`config.mk`:
```
export PLATFORM = asap7
export DESIGN_NAME = freq_gen_nco
export DESIGN_NICKNAME = d
export VERILOG_FILES = /design/src/rtl/freq_gen_nco.sv
export SDC_FILE = /design/constraint.sdc
export NUM_CORES = 1
export LEC_CHECK = 0
export ABC_AREA = 1
export ABC_CLOCK_PERIOD_IN_PS = 1280
export BUFFER_PORTS_ARGS = -buffer_cell BUFx3_ASAP7_75t_R
export CORE_MARGIN = 3
export CORE_UTILIZATION = 35
export CORNER = TC
export CTS_CLUSTER_SIZE = 10
export DETAILED_ROUTE_END_ITERATION = 8
export PLACE_DENSITY = 0.53
export SKIP_LAST_GASP = 1
export SLEW_MARGIN = 20
export SYNTH_ARGS = -nofsm -noshare
export SYNTH_HDL_FRONTEND = slang
export SYNTH_SLANG_ARGS = --single-unit
```
`constraint.sdc`:
```
# times in ps, capacitances in fF
create_clock -name sys_clk -period 1280 [get_ports sys_clk]
set_input_delay 256 -clock sys_clk [delete_from_list [all_inputs] [get_ports sys_clk]]
set_output_delay 256 -clock sys_clk [all_outputs]
set_load 0.5 [all_outputs]
```
`src/rtl/freq_gen_nco.sv`:
```
// Programmable square-wave NCO: converts a Hz request into a tuning word with a
// restoring divider, then drives a phase accumulator. Option: FREQ_GEN_NCO_ROUND_EN.
module freq_gen_nco #(
  parameter int unsigned SYS_CLK_FREQ = 50_000_000,
  parameter int unsigned ACC_W        = 32,
  parameter int unsigned FREQ_W       = 34
) (
  input  logic              sys_clk,
  input  logic              sys_rst,
  input  logic [FREQ_W-1:0] freq_set,
  input  logic              set_valid,
  output logic              set_ready,
  output logic              clk_out,
  output logic [ACC_W-1:0]  tune_word,
  output logic              busy,
  output logic              err
);

`ifdef FREQ_GEN_NCO_ROUND_EN
  localparam int unsigned ITER = ACC_W + 1;
`else
  localparam int unsigned ITER = ACC_W;
`endif
  localparam int unsigned Q_W   = ITER;
  localparam int unsigned REM_W = FREQ_W + 1;
  localparam int unsigned CNT_W = $clog2(ITER + 1);

  localparam logic [REM_W-1:0]  DIVISOR  = REM_W'(SYS_CLK_FREQ);
  localparam logic [FREQ_W-1:0] MAX_FREQ = FREQ_W'(SYS_CLK_FREQ / 2);
  localparam logic [CNT_W-1:0]  LAST_CNT = CNT_W'(ITER);

  typedef enum logic [1:0] {
    ST_IDLE,
    ST_CALC,
    ST_RUN
  } state_e;

  state_e             state_q, state_d;
  logic               ret_run_q, ret_run_d;
  logic [REM_W-1:0]   rem_q, rem_d;
  logic [Q_W-1:0]     quo_q, quo_d;
  logic [CNT_W-1:0]   cnt_q, cnt_d;
  logic [ACC_W-1:0]   acc_q, acc_d;
  logic [ACC_W-1:0]   tune_q, tune_d;
  logic               clk_q, clk_d;
  logic               busy_q, busy_d;
  logic               err_q, err_d;

  logic               accept;
  logic [REM_W-1:0]   rem_shift;
  logic [ACC_W-1:0]   load_word;

  // State register
  always_ff @(posedge sys_clk or posedge sys_rst) begin
    if (sys_rst) begin
      state_q   <= ST_IDLE;
      ret_run_q <= 1'b0;
      rem_q     <= '0;
      quo_q     <= '0;
      cnt_q     <= '0;
      acc_q     <= '0;
      tune_q    <= '0;
      clk_q     <= 1'b0;
      busy_q    <= 1'b0;
      err_q     <= 1'b0;
    end else begin
      state_q   <= state_d;
      ret_run_q <= ret_run_d;
      rem_q     <= rem_d;
      quo_q     <= quo_d;
      cnt_q     <= cnt_d;
      acc_q     <= acc_d;
      tune_q    <= tune_d;
      clk_q     <= clk_d;
      busy_q    <= busy_d;
      err_q     <= err_d;
    end
  end

  // Next-state: request classification, divider iterations and accumulator
  always_comb begin
    state_d   = state_q;
    ret_run_d = ret_run_q;
    rem_d     = rem_q;
    quo_d     = quo_q;
    cnt_d     = cnt_q;
    acc_d     = acc_q;
    tune_d    = tune_q;
    err_d     = err_q;
    clk_d     = (state_q == ST_IDLE) ? 1'b0 : acc_q[ACC_W-1];
    accept    = set_valid && !busy_q;
    rem_shift = rem_q << 1;
`ifdef FREQ_GEN_NCO_ROUND_EN
    load_word = ACC_W'(((ACC_W + 2)'(quo_q) + (ACC_W + 2)'(1)) >> 1);
`else
    load_word = ACC_W'(quo_q);
`endif

    // Keep the phase running while a retune is being computed
    if (state_q == ST_RUN || (state_q == ST_CALC && ret_run_q)) begin
      acc_d = acc_q + tune_q;
    end

    case (state_q)
      ST_CALC: begin
        if (cnt_q == LAST_CNT) begin
          tune_d  = load_word;
          state_d = ST_RUN;
        end else begin
          if (rem_shift >= DIVISOR) begin
            rem_d = rem_shift - DIVISOR;
            quo_d = {quo_q[Q_W-2:0], 1'b1};
          end else begin
            rem_d = rem_shift;
            quo_d = {quo_q[Q_W-2:0], 1'b0};
          end
          cnt_d = cnt_q + CNT_W'(1);
        end
      end
      default: begin
        if (accept) begin
          if (freq_set == '0) begin
            state_d = ST_IDLE;
            acc_d   = '0;
            tune_d  = '0;
            err_d   = 1'b0;
            clk_d   = 1'b0;
          end else if (freq_set > MAX_FREQ) begin
            err_d = 1'b1;
          end else begin
            err_d     = 1'b0;
            ret_run_d = (state_q == ST_RUN);
            state_d   = ST_CALC;
            rem_d     = {1'b0, freq_set};
            quo_d     = '0;
            cnt_d     = '0;
          end
        end
      end
    endcase

    busy_d = (state_d == ST_CALC);
  end

  assign set_ready = !busy_q;
  assign busy      = busy_q;
  assign clk_out   = clk_q;
  assign tune_word = tune_q;
  assign err       = err_q;

endmodule
```
==> results.cfg, run 1 <==
[placed_design]
dp_slack_ps = 612.2
port_buffers = 72
place_inst = 1602
dpl_cell_area_um2 = 177.7
place_congestion = 0.5541
dp_hpwl_mm = 2.810

[power]
p_per_area_nw_per_um2 = 1696
p_leak_nw = 175.2
vdd_ir_drop_max_uv = 850.6

[job]
max_cap_violations = 0

[logic_synthesis]
synth_top_area_share_pct = 32.93
synth-seq-cells = 142
ys_warn_count = 1
syn-mean-instance-area_um2 = 0.1288
synth_area_um2 = 163.5
ys_types = 35
syn_inst = 1269
synth_top_cell_by_area = DFFASRHQNx1
synth-seq-area-share_pct = 32.93
yosys-top-cells-area = DFFASRHQNx1 (33%), OAI21x1 (11%), NOR2x1 (11%)

[layout]
fillCellCount = 2405
diodes = 0
multi_input_area_um2 = 98.34
final_net_count = 1505
final_cell_area_um2 = 186.5
fin_cells = 1637
drive_gt1_share_pct = 18.12
seqCellArea_um2 = 53.83
area_growth_syn_to_layout_pct = 14.10

[sta]
finalMaxSlewViolations = 0
fin_crit_ps = 606.7
hold_viol_final = 0
worst_pin_slew_ps = 252.0
rsz0062_at_grt = false
setup_viol = 0
fmax_mhz = 1648
tns_ps = 0
slew_headroom_pct = 21.24
clock-skew-final_ps = 7.447
period_share_pct = 47.40
fin_ws_ps = 673.3

[clock_tree]
path_clk_slew_ps = 13
cts.hold.buffers_added = 0
clk_latency_ps = 80
post-cts-setup-buffers = 0
clockBufferDepth = 2
clkSinkCount = 142
cts_tree = done
cts_resized = 0
cts_max_level = 4
cts_buffers = 17
cts-root-buf = BUFx8

[drt]
initialDrtViolationCount = 144
route.vias.total = 11130
m2_length_mm = 1.573
wl_mm = 3.708
drc = 0
vias_per_cell = 6.801
wl_m3_mm = 1.841
ant_nets = 0
wl_m4_um = 214
wl_per_cell_um = 2.265
firstDrtPassIters = 4

[critical_path]
regToRegSetupSlack_ps = 688
cp-end-kind = flip-flop
worstPathArrival_ps = 654
setup.worst_path.start_class = primary input
r2r_start = state_q[1]
cp.required_ps = 1327
ff2ff_path_depth = 8
crit_type = in -> reg
worstPathMaxFanout = 45
rr_endpoint = acc_q[6]

[worst_hold_path]
holdCritStartpoint = ret_run_q
hold_path_class = reg -> reg
whs_path_depth = 1
hold_end = ret_run_q

[floorplan]
core_area_um2 = 459.6
die_h_um = 27.61
die_w_um = 27.61
rows = 79
start_util_pct = 35.57
fp.dieArea_um2 = 762.4
io_pins = 73

[global_routing]
grt_pass1_vias = 10210
grt_usage_pct = 5.886
grt_pass1_wl_mm = 5.717
globalRouteOverflowTotal = 0
grt_max_degree = 75

[status]
status = finished clean
## kinds of logic after synthesis
kind of cell,synth area share [%]
and+or+nand+nor,28.23
other,0.02676
xor gates and xnor gates,5.592
AOI/OAI and AO/OA,26.13
adders and majority gates,0.2051
DFF,32.93
buffers and inverters,6.885
## layer usage
layer	GRT usage [%]	part of all wire, %	vias up
M7	0	0	-
M6	0	0	0
M5	1.250	2.1	0
M4	1.712	5.8	72
M3	11.81	50	360
M2	13.75	42	6359
M1	-	-	4342
## where the power goes
group          leakage, nW  internal (W)  total [W]  switching (W)
sequential            25.2      0.000101   0.000105     0.00000385
clock                 10.6      0.000103   0.000169      0.0000655
combinational          139     0.0000153  0.0000424      0.0000270
total                  175      0.000220   0.000316      0.0000964
## worst max path at each step
stage,depth (start not counted),to,from,slack (ps)
2_1_floorplan,1,acc_q[0],sys_rst,640
3_3_place_gp,11,load_word[27],freq_set[27],614
3_5_place_dp,12,load_word[6],freq_set[15],612
4_1_cts,8,acc_q[6],state_q[1],678
5_1_grt,8,acc_q[6],state_q[1],655
6_report,11,load_word[19],freq_set[24],673
## per-stage QoR
| step | util, % | hold slack, ps | power (W) |
|---|---|---|---|
| finish | 40.59 | 55.90 | 0.0003163 |
| global route | 40.59 | 58.45 | 0.0003264 |
| CTS | 40.28 | 56.51 | 0.0003180 |
| detailed placement | 38.67 | 56.79 | 0.0001483 |
| global placement | 38.61 | 55.96 | 0.0001480 |
| floorplan | - | 54.07 | 0.0001414 |
## cell type report
cell class                      count  share of cell area (%)
Clock buffer                       22                   3.252
Clock inverter                      9                  0.7113
Tie cell                          142                   3.330
Tap cell                          158                   2.470
Timing Repair Buffer               86                   4.690
Multi-Input combinational cell    912                   52.72
Sequential cell                   142                   28.86
Inverter                          166                   3.963
## Yosys cell counts (all sizes together)
| master | number |
|---|---|
| OR3 | 4 |
| OA21 | 20 |
| OAI22 | 1 |
| NOR2 | 204 |
| OAI21 | 155 |
| XOR2 | 49 |
| AND3 | 8 |
| INV | 166 |
| MAJ | 1 |
| TIEHI | 1 |
| NAND3 | 62 |
| OR4 | 4 |
| NOR3 | 3 |
| AOI211 | 3 |
| FA | 1 |
| OR2 | 11 |
| DFFASRHQN | 142 |
| AND5 | 1 |
| NAND2 | 121 |
| AOI21 | 122 |
| XNOR2 | 8 |
| BUF | 48 |
| AND2 | 46 |
| AND4 | 2 |
| OA211 | 2 |
| AO21 | 82 |
| AOI22 | 2 |
## flip-flops by register name, indices dropped and copies added, names as in the netlist
name and cells:
tune_word 32, cnt_q 6, state_q 2, load_word 32
acc_q 32, rem_q 34, err 1, ret_run_q 1
clk_out 1, busy 1
## cell usage in the layout (no fill, tap or decap), types with 3 or more instances in the layout
cell / count
NOR3x1: 3
AND2x2: 46
OR3x1: 4
BUFx16f: 19
NAND2x1: 116
NAND3x1: 62
DFFASRHQNx1: 142
TIEHIx1: 142
XOR2x2: 49
BUFx10: 3
OR2x2: 11
BUFx3: 79
OAI21x1: 155
OR4x1: 4
AND3x1: 8
INVx3: 4
INVx1: 161
OA21x2: 20
NAND2x2: 5
BUFx6f: 3
AOI211x1: 3
NOR2x2: 4
XNOR2x2: 8
INVx5: 3
AOI21x1: 122
AO21x1: 82
NOR2x1: 200
## critical path: stages
cell and delay [ps]:
BUFx3 18, AND2x2 25, NAND2x2 12, NOR2x2 18, NAND3x1 17, NOR2x1 19
OAI21x1 25, AOI21x1 23, NAND2x2 76, INVx3 101, OAI21x1 30
No activity file was read; power rests on OpenSTA's default activity.
==> run 2: changes to the inputs <==
--- a/config.mk
+++ b/config.mk
@@ -6,7 +6,7 @@
 export NUM_CORES = 1
 export LEC_CHECK = 0
 export ABC_AREA = 1
-export ABC_CLOCK_PERIOD_IN_PS = 1280
+export ABC_CLOCK_PERIOD_IN_PS = 630
 export BUFFER_PORTS_ARGS = -buffer_cell BUFx3_ASAP7_75t_R
 export CORE_MARGIN = 3
 export CORE_UTILIZATION = 35
==> constraint.sdc (replaced) <==
# times in ps, capacitances in fF
create_clock -name sys_clk -period 630 [get_ports sys_clk]
set_input_delay 126 -clock sys_clk [delete_from_list [all_inputs] [get_ports sys_clk]]
set_output_delay 126 -clock sys_clk [all_outputs]
set_load 0.5 [all_outputs]
==> run 2 against run 1 <==
  * Routed wire length down 0.92%
  * Non-clock buffer count unchanged
  * Sequential power up 100%
  * Largest cell class unchanged
  * Highest routed layer unchanged
==> results.cfg, run 2 (synthesis results as in run 1) <==
[drt]
firstDrtPassIters = 4
drc = 0
route.vias.total = 11010
vias_per_cell = 6.722
initialDrtViolationCount = 126
ant_nets = 0
wl_mm = 3.674
wl_per_cell_um = 2.243

[placed_design]
place_congestion = 0.5706
dpl_cell_area_um2 = 177.9
dp_slack_ps = 154.6
dp_hpwl_mm = 2.805
port_buffers = 72

[clock_tree]
cts-root-buf = BUFx8
cts_buffers = 17
post-cts-setup-buffers = 0
cts.hold.buffers_added = 0
clk_latency_ps = 82
cts_max_level = 4
clkSinkCount = 142
path_clk_slew_ps = 13
cts_tree = done
clockBufferDepth = 2
cts_resized = 0

[global_routing]
grt_max_degree = 88
grt_pass1_vias = 10290
globalRouteOverflowTotal = 0
grt_pass1_wl_mm = 5.699
grt_usage_pct = 5.911

[sta]
finalMaxSlewViolations = 0
hold_viol_final = 0
clock-skew-final_ps = 6.804
setup_viol = 0
period_share_pct = 72.28
worst_pin_slew_ps = 220.5
hold_slack_ps = 56.86
tns_ps = 0
fin_ws_ps = 174.7
slew_headroom_pct = 31.10
fin_crit_ps = 455.3
fmax_mhz = 2196
rsz0062_at_grt = false

[floorplan]
die_h_um = 27.61
die_w_um = 27.61
io_pins = 73
fp.dieArea_um2 = 762.4
rows = 79
start_util_pct = 35.57
core_area_um2 = 459.6

[worst_hold_path]
hold_path_class = reg -> reg
holdCritStartpoint = load_word[31]
hold_end = load_word[31]
whs_path_depth = 1

[power]
total_power_w = 0.0006441
p_leak_nw = 173.4
p_per_area_nw_per_um2 = 3468
vdd_ir_drop_max_uv = 1899

[job]
max_cap_violations = 0

[critical_path]
setup.worst_path.start_class = flip-flop
regToRegSetupSlack_ps = 175
rr_endpoint = rem_q[0]
r2r_start = state_q[1]
cp-end-kind = flip-flop
cp_slowest_cell = DFFASRHQNx1
crit_type = reg -> reg
ff2ff_path_depth = 9
worstPathMaxFanout = 64
worst_path_largest_cell_delay_ps = 88
crit_path_cell_trace = INVx2, NOR2x2, NOR2x1, INVx1, OAI21x1, BUFx3, NOR2x1, NAND2x1, OAI21x1
worstPathArrival_ps = 525
cp.required_ps = 699

[layout]
drive_gt1_share_pct = 18.18
final_net_count = 1505
largest_register = rem_q
final_common_cell = NOR2x1
area_growth_syn_to_layout_pct = 13.61
final_cell_area_um2 = 185.7
largest_reg_flops = 34
final_cell_mix = NOR2x1 (200), INVx1 (161), OAI21x1 (155)
diodes = 0

[status]
status = finished clean
## run 2: worst max-delay path by stage
stage	start	to	slack, ps	depth (start not counted)
after floorplan	sys_rst	acc_q[0]	120	1
after global placement	freq_set[27]	rem_q[0]	162	11
after detailed placement	freq_set[27]	rem_q[0]	155	11
after CTS	state_q[1]	acc_q[6]	174	8
after global routing	state_q[1]	rem_q[0]	151	9
final	state_q[1]	rem_q[0]	175	9
## run 2: layer usage
metal | global-route usage (%) | vias up | part of all wire [%] | wire length [µm]
M7 | 0 | - | 0 | 0
M6 | 0 | 0 | 0 | 0
M5 | 1.312 | 0 | 2.3 | 85
M4 | 1.963 | 69 | 5.4 | 200
M3 | 12.43 | 309 | 52 | 1903
M2 | 12.87 | 6289 | 40 | 1483
M1 | - | 4343 | - | -
## run 2: area by class of cell
| cell class | instances | area (µm²) |
|---|---|---|
| Fill cell | 2398 | 273.9 |
| Multi-Input combinational cell | 912 | 98.34 |
| Sequential cell | 142 | 53.83 |
| Timing Repair Buffer | 86 | 7.815 |
| Inverter | 166 | 7.392 |
| Tie cell | 142 | 6.211 |
| Clock buffer | 20 | 5.890 |
| Tap cell | 158 | 4.607 |
| Clock inverter | 12 | 1.633 |
## run 2: worst max-delay path: cells and delay by family (launching register included)
family | cells | cell delay, ps
simple gates | 4 | 155
buf+inv | 3 | 133
flops | 1 | 88
compound gates | 2 | 35
## run 2: power by group
part           internal [W]  total (W)  leakage [nW]  switching [W]
combinational     0.0000290  0.0000836           137      0.0000545
clock              0.000209   0.000347          10.8       0.000139
sequential         0.000205   0.000213          25.2     0.00000790
## run 2: through the flow
stage / utilization (%) / std cells
after CTS: 40.35 / 1636
after floorplan: - / 1410
final: 40.41 / 1638
after detailed placement: 38.71 / 1604
after global routing: 40.41 / 1638
after global placement: 38.71 / 1604
==> run 3: changes to the inputs <==
--- a/config.mk
+++ b/config.mk
@@ -6,7 +6,7 @@
 export NUM_CORES = 1
 export LEC_CHECK = 0
 export ABC_AREA = 1
-export ABC_CLOCK_PERIOD_IN_PS = 630
+export ABC_CLOCK_PERIOD_IN_PS = 470
 export BUFFER_PORTS_ARGS = -buffer_cell BUFx3_ASAP7_75t_R
 export CORE_MARGIN = 3
 export CORE_UTILIZATION = 35
==> constraint.sdc (replaced) <==
# times in ps, capacitances in fF
create_clock -name sys_clk -period 470 [get_ports sys_clk]
set_input_delay 94 -clock sys_clk [delete_from_list [all_inputs] [get_ports sys_clk]]
set_output_delay 94 -clock sys_clk [all_outputs]
set_load 0.5 [all_outputs]
==> run 3 against run 2 <==
  * Clock-buffer cell count is 1 lower
  * Hold slack worse by 35 ps
  * Worst setup slack worse by 120 ps
  * Maximum frequency is 10% higher
  * Routed wire length is 1.3% higher
  * First-iteration DRC count is 29% higher
  * Cell area is 0.93% higher
  * Critical path type unchanged
==> results.cfg, run 3 (synthesis results as in run 1) <==
[status]
status = finished clean

[sta]
period_share_pct = 88.03
finalMaxSlewViolations = 0
tns_ps = 0
setup_viol = 0
fin_crit_ps = 413.7
slew_headroom_pct = 40.72
hold_viol_final = 0
clock-skew-final_ps = 12.96
worst_pin_slew_ps = 189.7
fin_ws_ps = 56.28
fmax_mhz = 2417
rsz0062_at_grt = false

[global_routing]
globalRouteOverflowTotal = 0
grt_max_degree = 115
grt_pass1_wl_mm = 5.729
grt_pass1_vias = 10240
grt_usage_pct = 5.924

[clock_tree]
clk_latency_ps = 87
post-cts-setup-buffers = 0
clkSinkCount = 142
cts_buffers = 17
clockBufferDepth = 2
cts_max_level = 4
cts-root-buf = BUFx8
cts.hold.buffers_added = 0
cts_resized = 0
path_clk_slew_ps = 13
cts_tree = done

[critical_path]
cp_slowest_cell = DFFASRHQNx1
cp.required_ps = 527
crit_path_cell_trace = INVx2, NOR2x2, NOR2x1, INVx1, OAI21x1, AOI21x1, BUFx6f, NAND3x1, NAND2x1
rr_endpoint = rem_q[15]
crit_type = reg -> reg
worst_path_largest_cell_delay_ps = 86
r2r_start = state_q[1]
setup.worst_path.start_class = flip-flop
worstPathMaxFanout = 49
regToRegSetupSlack_ps = 56
cp-end-kind = flip-flop
ff2ff_path_depth = 9
worstPathArrival_ps = 471

[layout]
final_cell_area_um2 = 187.4
multi_input_area_um2 = 98.34
drive_gt1_share_pct = 18.51
largest_register = rem_q
final_cell_mix = NOR2x1 (200), INVx1 (161), OAI21x1 (155)
final_common_cell = NOR2x1
largest_reg_flops = 34
area_growth_syn_to_layout_pct = 14.66
diodes = 0
final_net_count = 1511
seqCellArea_um2 = 53.83
fillCellCount = 2415

[power]
p_leak_nw = 175.8
p_per_area_nw_per_um2 = 4626
vdd_ir_drop_max_uv = 2682

[drt]
ant_nets = 0
wl_mm = 3.722
route.vias.total = 11120
wl_per_cell_um = 2.264
drc = 0
firstDrtPassIters = 4
vias_per_cell = 6.766
initialDrtViolationCount = 162

[floorplan]
core_area_um2 = 459.6
die_h_um = 27.61
fp.dieArea_um2 = 762.4
rows = 79
start_util_pct = 35.57
die_w_um = 27.61
io_pins = 73

[placed_design]
place_congestion = 0.5560
dp_slack_ps = 36.89
dp_hpwl_mm = 2.850
dpl_cell_area_um2 = 178.6
port_buffers = 72

[job]
max_cap_violations = 0

[worst_hold_path]
hold_path_class = in -> async
-- run 3: worst max-delay path by stage --
stage	depth (start not counted)	endpoint	slack (ps)	from
2_1_floorplan	12	load_word[10]	114	freq_set[19]
3_3_place_gp	11	rem_q[33]	44	freq_set[27]
3_5_place_dp	11	rem_q[32]	37	freq_set[27]
4_1_cts	9	rem_q[12]	59	state_q[1]
5_1_grt	9	ret_run_q	32	state_q[1]
6_report	9	rem_q[15]	56	state_q[1]
-- run 3: area by class of cell --
cell class	count	share of cell area, %
well taps	158	2.458
multi-input cells	912	52.47
inverters	166	3.944
tie cells	142	3.314
clock buffers	19	3.034
flip-flops and latches	142	28.72
repair buffers	92	4.760
clock inverters	13	1.307
-- run 3: where the power goes --
| group | switching [W] | total [W] | internal, W |
|---|---|---|---|
| sequential | 0.0000104 | 0.000285 | 0.000275 |
| clock | 0.000193 | 0.000468 | 0.000275 |
| combinational | 0.0000737 | 0.000114 | 0.0000405 |
| total | 0.000277 | 0.000867 | 0.000590 |
-- run 3: critical path, delay by kind of cell, from the launching register on --
kind / cells / cell delay (ps)
AND/OR/NAND/NOR: 4 / 105
buffers and inverters: 3 / 101
flip-flops: 1 / 86
AO/OA/AOI/OAI: 2 / 46
-- run 3: layer usage --
layer  track usage (%)  share of wire [%]  wire (µm)
M3               12.13                 50       1879
M2               13.41                 42       1574
M5               1.374                2.2         81
M7                   0                  0          0
M6                   0                  0          0
M4               1.777                5.0        186
-- run 3: metrics by stage --
step,cells,power [W],hold slack (ps),utilization [%]
after detailed placement,1609,0.0004039,56.76,38.86
after floorplan,1410,0.0003838,54.07,-
after global routing,1644,0.0008955,18.98,40.79
final,1644,0.0008672,21.51,40.79
after CTS,1641,0.0008740,20.30,40.63
after global placement,1609,0.0004035,56.30,38.86
